`src/rtl/fetch_unit.sv`:
```
// fetch_unit: byte-serial instruction fetch that assembles 1/2-byte big-endian instructions
// and holds them for execute. Define IFETCH_TIMEOUT_EN to enable the ack-timeout FAULT state.
module fetch_unit #(
  parameter logic [15:0] RESET_PC       = 16'h0000,
  parameter logic [7:0]  TIMEOUT_CYCLES = 8'd255
) (
  input  logic        clk,
  input  logic        rst,
  output logic [15:0] mem_addr,
  output logic        mem_req,
  input  logic        mem_ack,
  input  logic [7:0]  mem_rdata,
  output logic [15:0] inst,
  output logic        inst_valid,
  output logic [1:0]  inst_bytes,
  output logic [15:0] inst_pc,
  input  logic        inst_ready,
  input  logic        redirect,
  input  logic [15:0] redirect_pc,
  input  logic        halt,
  output logic        halted,
  output logic        fault
);

`ifdef IFETCH_TIMEOUT_EN
  typedef enum logic [2:0] {HI, LO, VALID, HALT, FAULT} state_t;
`else
  typedef enum logic [1:0] {HI, LO, VALID, HALT} state_t;
`endif

  state_t      state, state_n;
  logic [15:0] pc, pc_n, addr_n, inst_n, inst_pc_n;
  logic [1:0]  bytes_n;
  logic        accept, consume, timeout;

  // An ack only counts while a request is actually outstanding.
  assign accept  = mem_req & mem_ack;
  assign consume = (state == VALID) & inst_ready;

`ifdef IFETCH_TIMEOUT_EN
  logic [7:0] wait_cnt;

  assign timeout = mem_req & ~mem_ack & (wait_cnt == TIMEOUT_CYCLES - 8'd1);

  always_ff @(posedge clk) begin
    if (rst || !mem_req || mem_ack) wait_cnt <= '0;
    else                            wait_cnt <= wait_cnt + 8'd1;
  end
`else
  logic unused_timeout;
  assign unused_timeout = ^TIMEOUT_CYCLES;
  assign timeout        = 1'b0;
`endif

  always_ff @(posedge clk) begin
    if (rst) state <= HI;
    else     state <= state_n;
  end

  always_comb begin
    state_n = state;
    case (state)
      HI: begin
        if (accept)       state_n = mem_rdata[7] ? LO : VALID;
`ifdef IFETCH_TIMEOUT_EN
        else if (timeout) state_n = FAULT;
`endif
      end
      LO: begin
        if (accept)       state_n = VALID;
`ifdef IFETCH_TIMEOUT_EN
        else if (timeout) state_n = FAULT;
`endif
      end
      VALID:   if (consume) state_n = halt ? HALT : HI;
      default: state_n = state;
    endcase
  end

  always_comb begin
    pc_n      = pc;
    addr_n    = mem_addr;
    inst_n    = inst;
    bytes_n   = inst_bytes;
    inst_pc_n = inst_pc;
    case (state)
      HI: if (accept) begin
        inst_n    = {mem_rdata, 8'h00};
        bytes_n   = mem_rdata[7] ? 2'd2 : 2'd1;
        inst_pc_n = pc;
        if (mem_rdata[7]) addr_n = pc + 16'd1;
      end
      LO: if (accept) inst_n[7:0] = mem_rdata;
      VALID: if (consume && !halt) begin
        pc_n   = redirect ? redirect_pc : pc + {14'd0, inst_bytes};
        addr_n = pc_n;
      end
      default: ;
    endcase
  end

  // Outputs are registered from the next state so a new request is visible the cycle after consume.
  always_ff @(posedge clk) begin
    if (rst) begin
      pc         <= RESET_PC;
      mem_addr   <= RESET_PC;
      mem_req    <= 1'b0;
      inst       <= '0;
      inst_valid <= 1'b0;
      inst_bytes <= 2'd1;
      inst_pc    <= '0;
      halted     <= 1'b0;
    end else begin
      pc         <= pc_n;
      mem_addr   <= addr_n;
      mem_req    <= (state_n == HI) || (state_n == LO);
      inst       <= inst_n;
      inst_valid <= (state_n == VALID);
      inst_bytes <= bytes_n;
      inst_pc    <= inst_pc_n;
      halted     <= (state_n == HALT);
    end
  end

`ifdef IFETCH_TIMEOUT_EN
  always_ff @(posedge clk) begin
    if (rst) fault <= 1'b0;
    else     fault <= (state_n == FAULT);
  end
`else
  assign fault = 1'b0;
`endif

endmodule
```
`config.mk`:
```
export PLATFORM = asap7
export DESIGN_NAME = fetch_unit
export DESIGN_NICKNAME = d
export VERILOG_FILES = /design/src/rtl/fetch_unit.sv
export SDC_FILE = /design/constraint.sdc
export NUM_CORES = 1
export LEC_CHECK = 0
export BUFFER_PORTS_ARGS = -buffer_cell BUFx2_ASAP7_75t_R
export CAP_MARGIN = 5
export CORE_MARGIN = 0.75
export CORE_UTILIZATION = 50
export CORNER = TC
export DETAILED_ROUTE_END_ITERATION = 16
export MAX_ROUTING_LAYER = M5
export PLACE_DENSITY_LB_ADDON = 0.08
export SLEW_MARGIN = 25
export SYNTH_ARGS = -nofsm -noshare
export SYNTH_HDL_FRONTEND = slang
export SYNTH_SLANG_ARGS = --single-unit
```
`constraint.sdc`:
```
# times in ps, capacitances in fF
create_clock -name clk -period 910 [get_ports clk]
set_input_delay 45.5 -clock clk [delete_from_list [all_inputs] [get_ports clk]]
set_output_delay 45.5 -clock clk [all_outputs]
set_load 0.5 [all_outputs]
```
; ---- Word-level counts from Yosys, hierarchy flattened
; Cells that the tools add are included.
[word_totals]
inputBits = 30
reg_bits = 71
wordCells = 49
[op_classes]
add_sub_neg = 2
muxes = 15
n_eq_ne = 9
bitwise_logic = 2
n_reduce_logical = 11
[op_table]
columns = op, n
row1 = two-way mux 16 bit, 4
row2 = case mux 16 bit (2 select lines), 1
row3 = "adder 16 x 1 -> 16 bit, second input constant", 1
row4 = adder 16 x 2 -> 16 bit, 1
row5 = two-way mux 8 bit, 2
row6 = case mux 8 bit (2 select lines), 1
row7 = two-way mux 2 bit, 6
row8 = "equality test 2 bit, second input constant", 3
row9 = "inequality test 2 bit, second input constant", 3
row10 = case mux 2 bit (3 select lines), 1
row11 = "equality test 2 x 1 -> 1 bit, second input constant", 2
row12 = logical NOT 2 bit, 2
row13 = AND reduction 2 bit, 2
row14 = AND reduction 4 bit, 1
row15 = nonzero test 2 bit, 2
row16 = AND reduction 3 bit, 1
row17 = bitwise AND 1 bit, 2
row18 = "inequality test 2 x 1 -> 1 bit, second input constant", 1
row19 = logical AND 1 bit, 1
row20 = logical NOT 1 bit, 1
row21 = logical OR 1 bit, 1

; ---- Logic depth before layout (Yosys ltp)
; Gate-level depths: netlist of the first run.
[depth]
ltp_word = 6
mapped_depth = 10

; ---- Worst setup path after synthesis of the first run
; No wires, ideal clock.
[synth_timing]
path_type = register to register
startpoint = register pc[1]
endpoint = register pc[13]
arrival_ps = 341.8
required_ps = 889.8
slack_ps = 548.0
setup_ps = 20.2
path_buffers = 2
stages_incl_launch_ff = 10
path_cell_list = DFFHQNx1 > INVx1 > FAx1 > BUFx6f > OR5x1 > BUFx6f > OR4x2 > XNOR2x1 > OA211x2 > AOI211x1
[synth_via]
elab_chain_cells = 2
[synth_rtl]
columns = item, line_no
row1 = start: declaration, 32  ; logic [15:0] pc, pc_n, addr_n, inst_n, inst_pc_n;
row2 = start signal: assignment, 114  ; pc <= pc_n;
row3 = adder 16 x 2 -> 16 bit, 95  ; pc_n = redirect ? redirect_pc : pc + {14'd0, inst_bytes};
row4 = two-way mux 16 bit, 95
; Every way passes these cells.
; A chain may end at the register's enable or synchronous reset.

; ---- Worst setup path after layout of the first run
[layout_timing]
startpoint = register state[1]
endpoint = register mem_addr[15]
[layout_via]
elab_chain_cells = 5
[layout_rtl]
columns = item, line_no
row1 = start: declaration, 31  ; state_t state, state_n;
row2 = start signal: assignment, 57  ; else state <= state_n;
row3 = equality test 2 bit, "38, 86"
row4 = bitwise AND 1 bit, 38  ; assign consume = (state == VALID) & inst_ready;
row5 = logical AND 1 bit, 94  ; VALID: if (consume && !halt) begin
row6 = inequality test 2 x 1 -> 1 bit (no line), -
row7 = AND reduction 4 bit (no line), -
row8 = end signal: assignment, 115  ; mem_addr <= addr_n;
row9 = end: declaration, 9  ; output logic [15:0] mem_addr,
; Several ways; a longest one is shown, not always the timed one.

==> reports/metrics.cfg, run 1 <==
[critical_path]
r2r-start=state[1]
cp.required_ps=961
cp-start-kind=register
criticalPathCategory=register to register
cp.arrival_ps=491
critical_path.max_fanout=21
reg2reg_depth=5
worst_setup_path_end_kind=register
ff2ff_setup_slack_ps=470
cp-startpoint=state[1]

[finish]
utilization_pct=57.3
diodes=0
final_area_um2=65.1
drive_above_1_share_pct=42.4
fin_cells=604
nets=552
syn_to_final_growth_pct=10.9

[clocking]
cts_made_buffers=9
ctsRootBufferMaster=BUFx4
postCtsSetupRepairBufs=0
cts_resized=0
cts_hold_buffers=0
htreeDepth=3
clk_path_buf_depth=2
cts_tree=built
cts.sinks=70
insertion_delay_ps=63
clk_pin_slew_ps=25

[power]
p_sw_share_pct=25.9
p_seq_share_pct=48.3
p_leak_uw=0.0613
clockPowerShare_pct=35.7
p_comb_share_pct=16.0
switching_power_uw=54.3
ir_drop_uv=1660
p_per_area_nw_per_um2=3210
p_int_uw=155

[logic_synthesis]
seq_area_frac_synth_pct=34.8
synth_seq_cells=70
syn_inst=473
synthFlopType=DFFHQNx1
async_flop_share_pct=0
yosysWarnings=1
syn_area_um2=58.7
ys_types=36
avgSynthCellArea_um2=0.124
syn_nets=504

[placement]
hpwl_um=848
place_area_um2=63.0
gp_congestion=0.636
numPortBuffers=82
placedCellCount=588

[worst_hold_path]
hold_depth=3
holdCritPathClass=primary input to register
min_from=redirect_pc[11]

[drt]
routed_wl_um=1230
drt_iter0_markers=116
num_vias=4276
drtAntennaViolNets=0
drc_errors=0
first_pass_iters=4
wl_per_cell_um=2.04
via_per_inst=7.08

[timing]
rsz0062_at_grt=false
setup_viol=0
skew_ps=4.31
slew_violations=0
max_slew_margin_pct=44.3
tightest_slew_ps=178
finalCriticalPeriod_ps=440
fmax_mhz=2270
finalCritPeriodShare_pct=48.3
timing_hold_violations_final=0
tns_ps=0

[floorplan]
core_area_um2=114
die_x_um=12.3
die_h_um=12.3
rows=39
num_io_pins=84
die-area_um2=152
initial_core_util_pct=51.6

[job]
maxCapViolCount=0

[global_route]
grtUsagem2_pct=24.5
grt.m3_usage_pct=18.5
grt_util_all_layers_pct=12.9
top_usage_layer=M2
grt_pass1_vias=3952
grt_use_m4_pct=2.88
grt_overflow_total=0
grt_max_degree=52
grt_pass1_wl_um=1920

[outcome]
status=completed

[state kept, by name, summed over array words and instances (netlist names)]
| register | flops |
|---|---|
| pc | 16 |
| inst_pc | 16 |
| mem_addr | 16 |
| state | 2 |
| inst | 16 |
| inst_bytes | 1 |
| mem_req | 1 |
| halted | 1 |
| inst_valid | 1 |
[logic make-up after synthesis]
kind of cell	share of synthesized area, %
flops	34.8
buf+inv	11.9
xor+xnor	3.90
simple gates	21.5
other cells	0.0745
compound gates	27.5
fa+ha+maj	0.348
[cells in the mapped netlist, types with 6 or more instances]
cell	instances	area (um^2)
AND2x2	17	1.49
AND3x1	7	0.612
AND4x1	10	1.02
AO21x1	18	1.57
AOI211x1	11	1.92
BUFx2	30	2.19
BUFx3	8	0.700
BUFx6f	6	0.875
DFFHQNx1	70	20.4
INVx1	66	2.89
NAND2x1	43	3.76
NOR2x1	15	1.31
OA211x2	45	5.25
OA21x2	28	2.86
OAI21x1	10	1.17
OR2x2	16	1.40
OR3x1	20	1.75
XNOR2x2	7	1.12
[layout by cell type (no fill, tap or decap), types with 4 or more instances in the layout]
master / n
BUFx2: 83
DFFHQNx1: 70
INVx1: 66
OA211x2: 45
NAND2x1: 43
OA21x2: 28
OR3x1: 20
AO21x1: 18
AND2x2: 17
OR2x2: 16
NOR2x1: 15
AOI211x1: 11
AND4x1: 10
OAI21x1: 10
BUFx4: 9
XNOR2x2: 7
AND3x1: 7
AOI21x1: 5
AO221x1: 5
XOR2x2: 4
AO32x1: 4
[critical path, cell delays in order, from the launching register on]
cell and delay (ps):
DFFHQNx1 91, INVx1 50, NAND2x1 92, OR3x1 108
AO221x1 62, OA21x2 22
[routing by layer]
| metal | share of wire (%) | wire length [um] |
|---|---|---|
| M2 | 43 | 532 |
| M3 | 45 | 550 |
| M4 | 8.5 | 105 |
| M5 | 3.3 | 41 |
| M6 | 0 | 0 |
| M7 | 0 | 0 |
[metrics by stage]
step / setup slack [ps] / hold WS, ps / total power (uW)
6_report: 470 / 12.1 / 209
5_1_grt: 454 / 9.80 / 215
4_1_cts: 477 / 12.3 / 210
3_5_place_dp: 479 / 58.3 / 138
3_3_place_gp: 487 / 58.5 / 138
2_1_floorplan: 548 / 56.4 / 130
[area by class of cell]
cell class	count	area [um^2]
tap	78	2.27
inverter	66	2.89
clock buffer	13	1.84
multi-input combinational	289	31.3
sequential	70	20.4
tie	1	0.0437
fill	653	48.6
timing repair buffer	84	6.15
clock inverter	3	0.248
[worst paths after layout]
kind                                endpoint
worst min-delay path                  pc[11]
worst min register to register  mem_addr[10]
worst max register to register  mem_addr[15]
worst max-delay path            mem_addr[15]
[power groups by stage]
stage                     clock [uW]  sequential, uW  combinational [uW]
after floorplan                    0             103                26.6
after global placement             0             105                33.4
after detailed placement           0             105                33.5
after CTS                       75.2             101                33.7
after global routing            78.3             101                35.4
final                           74.7             101                33.5
No activity file was read; power rests on OpenSTA's default activity.
==> inputs of run 2 (changes only) <==
Clock period 910 ps to 437 ps, I/O delays scaled along.
==> run 2 against run 1 <==
  * Critical path depth up 2
  * Largest cell class unchanged
  * Register-to-register slack worse by 400 ps
  * Fmax up 18%
  * Combinational power up 120%
  * Critical endpoint is now pc[13]
==> reports/metrics.cfg, run 2 (synthesized netlist as in run 1, its figures left out) <==
[outcome]
status=completed

[critical_path]
critical_path_buf_inv_count=1
criticalPathCategory=register to register
cp.arrival_ps=419
cp-startpoint=pc[1]
reg2reg_depth=7
r2r-start=pc[1]
worst_setup_path_end_kind=register
cp-start-kind=register
cp.required_ps=485
critical_path.max_fanout=11
cp_cell_sequence=INVx1, FAx1, OR5x1, OR4x2, XNOR2x1, OA211x2, AOI211x1
max_stage_delay_ps=89
reg2reg_to=pc[13]
path_delay_family=simple AND/OR/NAND/NOR gates
ff2ff_setup_slack_ps=66
cp_slowest_cell=OR5x1

[timing]
setup_slack_ps=65.7
finalCriticalPeriod_ps=371
skew_ps=4.65
max_slew_margin_pct=44.6
setup_viol=0
rsz0062_at_grt=false
tns_ps=0
slew_violations=0
finalCritPeriodShare_pct=85.0
timing_hold_violations_final=0
fmax_mhz=2690
tightest_slew_ps=177

[clocking]
clk_pin_slew_ps=25
ctsRootBufferMaster=BUFx4
cts.sinks=70
postCtsSetupRepairBufs=0
insertion_delay_ps=64
htreeDepth=3
cts_made_buffers=9
clk_path_buf_depth=2
cts_tree=built

[global_route]
grt_max_degree=42
grt_overflow_total=0
grtUsagem2_pct=24.9
grt.m3_usage_pct=19.0
grt_util_all_layers_pct=13.2
top_usage_layer=M2
grt_pass1_wl_um=1960
grt_use_m4_pct=2.51
grt_pass1_vias=4074

[power]
p_sw_share_pct=27.8
clockPowerShare_pct=30.7
p_comb_share_pct=17.9
p_leak_uw=0.0625
p_int_uw=294
switching_power_uw=114
p_seq_share_pct=51.4
ir_drop_uv=3580
p_per_area_nw_per_um2=6160

[floorplan]
num_io_pins=84
die_x_um=12.3
initial_core_util_pct=51.6
die-area_um2=152
rows=39
core_area_um2=114
die_h_um=12.3

[finish]
nets=572
diodes=0
final_cell_mix=BUFx2, DFFHQNx1, INVx1, OA211x2, NAND2x1
drive_above_1_share_pct=44.5
layout_commonest_cell=BUFx2
syn_to_final_growth_pct=12.7

[drt]
drc_errors=0
via_per_inst=7.09
dr_wl_m4_um=108
wl_per_cell_um=1.99
route.m3.wl_um=557
drt-m2-wl_um=531
num_vias=4426
first_pass_iters=5
routed_wl_um=1240
drt_iter0_markers=102
drtAntennaViolNets=0

[worst_hold_path]
min_from=redirect_pc[8]
holdCritPathClass=primary input to register
min_to=pc[8]
hold_depth=4

[placement]
gp_congestion=0.628
numPortBuffers=82
dp_slack_ps=72.0
hpwl_um=861

[job]
maxCapViolCount=0

run 2: cell count changes in the layout (fill, tap and decap cells not counted):
cell	previous run	this run
BUFx2	83	96
BUFx3	2	9
INVx3	2	4
BUFx10	2	1
BUFx24	1	0
run 2: how the worst max path moves through the flow:
stage | to | slack (ps) | cells after the start
after CTS | pc[13] | 68 | 7
after detailed placement | mem_addr[13] | 72 | 7
after global routing | pc[13] | 57 | 7
after floorplan | pc[13] | 75 | 9
after global placement | mem_addr[13] | 75 | 7
final | pc[13] | 66 | 7
run 2: metrics by stage:
step | area [um^2] | utilization [%] | cells | hold WS [ps] | power [uW]
2_1_floorplan | 58.7 | - | 473 | 39.3 | 271
3_3_place_gp | 63.6 | 56.0 | 595 | 58.7 | 289
3_5_place_dp | 63.6 | 56.0 | 595 | 59.3 | 289
4_1_cts | 66.2 | 58.2 | 624 | 1.51 | 411
5_1_grt | 66.2 | 58.2 | 624 | 0.464 | 421
6_report | 66.2 | 58.2 | 624 | 3.25 | 408
run 2: layout make-up:
class / count / area [um^2]
Clock buffer: 11 / 1.20
Clock inverter: 5 / 0.394
Fill cell: 632 / 47.5
Inverter: 66 / 2.89
Multi-Input combinational cell: 289 / 31.3
Sequential cell: 70 / 20.4
Tap cell: 78 / 2.27
Tie cell: 1 / 0.0437
Timing Repair Buffer: 104 / 7.71
run 2: worst min-delay path: cells and delay by family:
kind                   cells  cell delay, ps
AOI/OAI and AO/OA          2              34
buffers and inverters      1              15
and+or+nand+nor            1              11
run 2: power by group through the flow:
stage	combinational, uW	sequential, uW	clock, uW
2_1_floorplan	55.3	215	0
3_3_place_gp	70.8	218	0
3_5_place_dp	71.1	218	0
4_1_cts	73.5	210	127
5_1_grt	77.3	210	134
6_report	73.0	210	125
run 2: timing repair:
item	CTS	global route
hold endpoints to repair	21	0
hold buffers	13	0
resized for setup	0	0
run 2: per-layer routing:
metal | share of wire, % | vias to the layer above
M7 | 0 | -
M6 | 0 | 0
M5 | 3.4 | 0
M4 | 8.7 | 48
M3 | 45 | 260
M2 | 43 | 2390
M1 | - | 1728
==> inputs of run 3 (changes only) <==
Clock period 437 ps to 345 ps, I/O delays scaled along.
==> run 3 against run 2 <==
  * Sequential cell count unchanged
  * Critical path type unchanged
  * Sequential power increased by 26%
  * Global-route usage increased by 0.12 points
==> reports/metrics.cfg, run 3 (synthesized netlist as in run 1, its figures left out) <==
[critical_path]
cp_cell_sequence=NOR2x2, FAx1, OR5x1, BUFx3, OR3x1, XNOR2x1, OA211x2, AOI211x1
critical_path_buf_inv_count=1
criticalPathCategory=register to register
cp.arrival_ps=376
cp_slowest_cell=DFFHQNx1
worst_setup_path_end_kind=register
path_delay_family=simple AND/OR/NAND/NOR gates
critical_path.max_fanout=9
max_stage_delay_ps=68
cp-start-kind=register
cp.required_ps=393

[drt]
first_pass_iters=4
via_per_inst=6.92
drt_iter0_markers=124
num_vias=4493
routed_wl_um=1250
drc_errors=0
wl_per_cell_um=1.92
drtAntennaViolNets=0

[timing]
setup_viol=0
finalCritPeriodShare_pct=95.1
fmax_mhz=3050
slew_violations=0
rsz0062_at_grt=false
skew_ps=3.33
max_slew_margin_pct=57.3
timing_hold_violations_final=0
finalCriticalPeriod_ps=328
tightest_slew_ps=137

[clocking]
cts_made_buffers=9
insertion_delay_ps=63
cts.sinks=70
clk_pin_slew_ps=22
clk_path_buf_depth=2
cts_tree=built
htreeDepth=3
ctsRootBufferMaster=BUFx4
postCtsSetupRepairBufs=0

[finish]
drive_above_1_share_pct=47.3
layout_commonest_cell=BUFx2
final_area_um2=69.0
nFillCells=649
syn_to_final_growth_pct=17.6
diodes=0
final_cell_mix=BUFx2, DFFHQNx1, INVx1, OA211x2, NAND2x1
utilization_pct=60.7
nets=597

[floorplan]
die_x_um=12.3
die-area_um2=152
initial_core_util_pct=51.6
core_area_um2=114
num_io_pins=84
die_h_um=12.3
rows=39

[global_route]
grt_util_all_layers_pct=13.3
grt_pass1_vias=4143
grt_overflow_total=0
grt_pass1_wl_um=1980
grt_max_degree=41

[power]
p_per_area_nw_per_um2=8230
ir_drop_uv=4690
p_leak_uw=0.0677

[worst_hold_path]
holdCritPathClass=primary input to register

[placement]
numPortBuffers=82
gp_congestion=0.628
hpwl_um=909
place_area_um2=65.3

[job]
maxCapViolCount=0

[outcome]
status=completed

run 3: what timing repair did:
| item | CTS | global route |
|---|---|---|
| gates resized for setup | 0 | 0 |
| hold buffers | 16 | 4 |
| hold endpoints to repair | 26 | 4 |
run 3: final cells by class:
type                            count  area [um^2]  share of cell area [%]
Sequential cell                    70         20.4                    29.6
Clock buffer                       16         2.23                    3.23
Multi-Input combinational cell    289         31.3                    45.4
Tie cell                            1       0.0437                  0.0634
Inverter                           66         2.90                    4.20
Timing Repair Buffer              129         9.86                    14.3
Tap cell                           78         2.27                    3.29
run 3: final timing paths:
path                         from            to  slack [ps]  cells after the start
setup / recovery    inst_bytes[0]        pc[12]          17                      8
hold reg to reg       mem_addr[3]   mem_addr[3]          59                      1
hold / removal    redirect_pc[11]  mem_addr[11]           3                      4
setup reg to reg    inst_bytes[0]        pc[12]          17                      8
run 3: worst register-to-register path: stages, from the launching register on:
cell and delay (ps):
DFFHQNx1 68, NOR2x2 18, FAx1 25, OR5x1 57
BUFx3 33, OR3x1 39, XNOR2x1 26, OA211x2 34
AOI211x1 15
run 3: per-layer routing:
layer | wire length [um] | vias to the layer above | global-route usage (%) | part of all wire, %
M1 | - | 1778 | - | -
M2 | 528 | 2381 | 25.9 | 42
M3 | 558 | 276 | 18.6 | 45
M4 | 113 | 58 | 1.98 | 9.1
M5 | 47 | 0 | 3.81 | 3.8
M6 | 0 | 0 | - | 0
M7 | 0 | - | - | 0
run 3: through the flow:
stage | cells | setup TNS [ps] | worst slack (ps) | hold slack, ps | total power [uW]
6_report | 649 | 0 | 17.0 | 3.05 | 568
5_1_grt | 649 | 0 | 7.44 | 0.0326 | 585
4_1_cts | 645 | 0 | 16.6 | 0.464 | 571
3_5_place_dp | 613 | 0 | 18.4 | 54.8 | 369
3_3_place_gp | 613 | 0 | 20.6 | 54.1 | 368
2_1_floorplan | 473 | -6.05 | -3.99 | 34.7 | 343
run 3: where the power goes:
part | switching, uW | internal [uW] | leakage [uW] | total (uW)
Clock | 83.2 | 123 | 0.00298 | 206
Combinational | 48.5 | 49.7 | 0.0492 | 98.2
Sequential | 5.83 | 258 | 0.0155 | 264
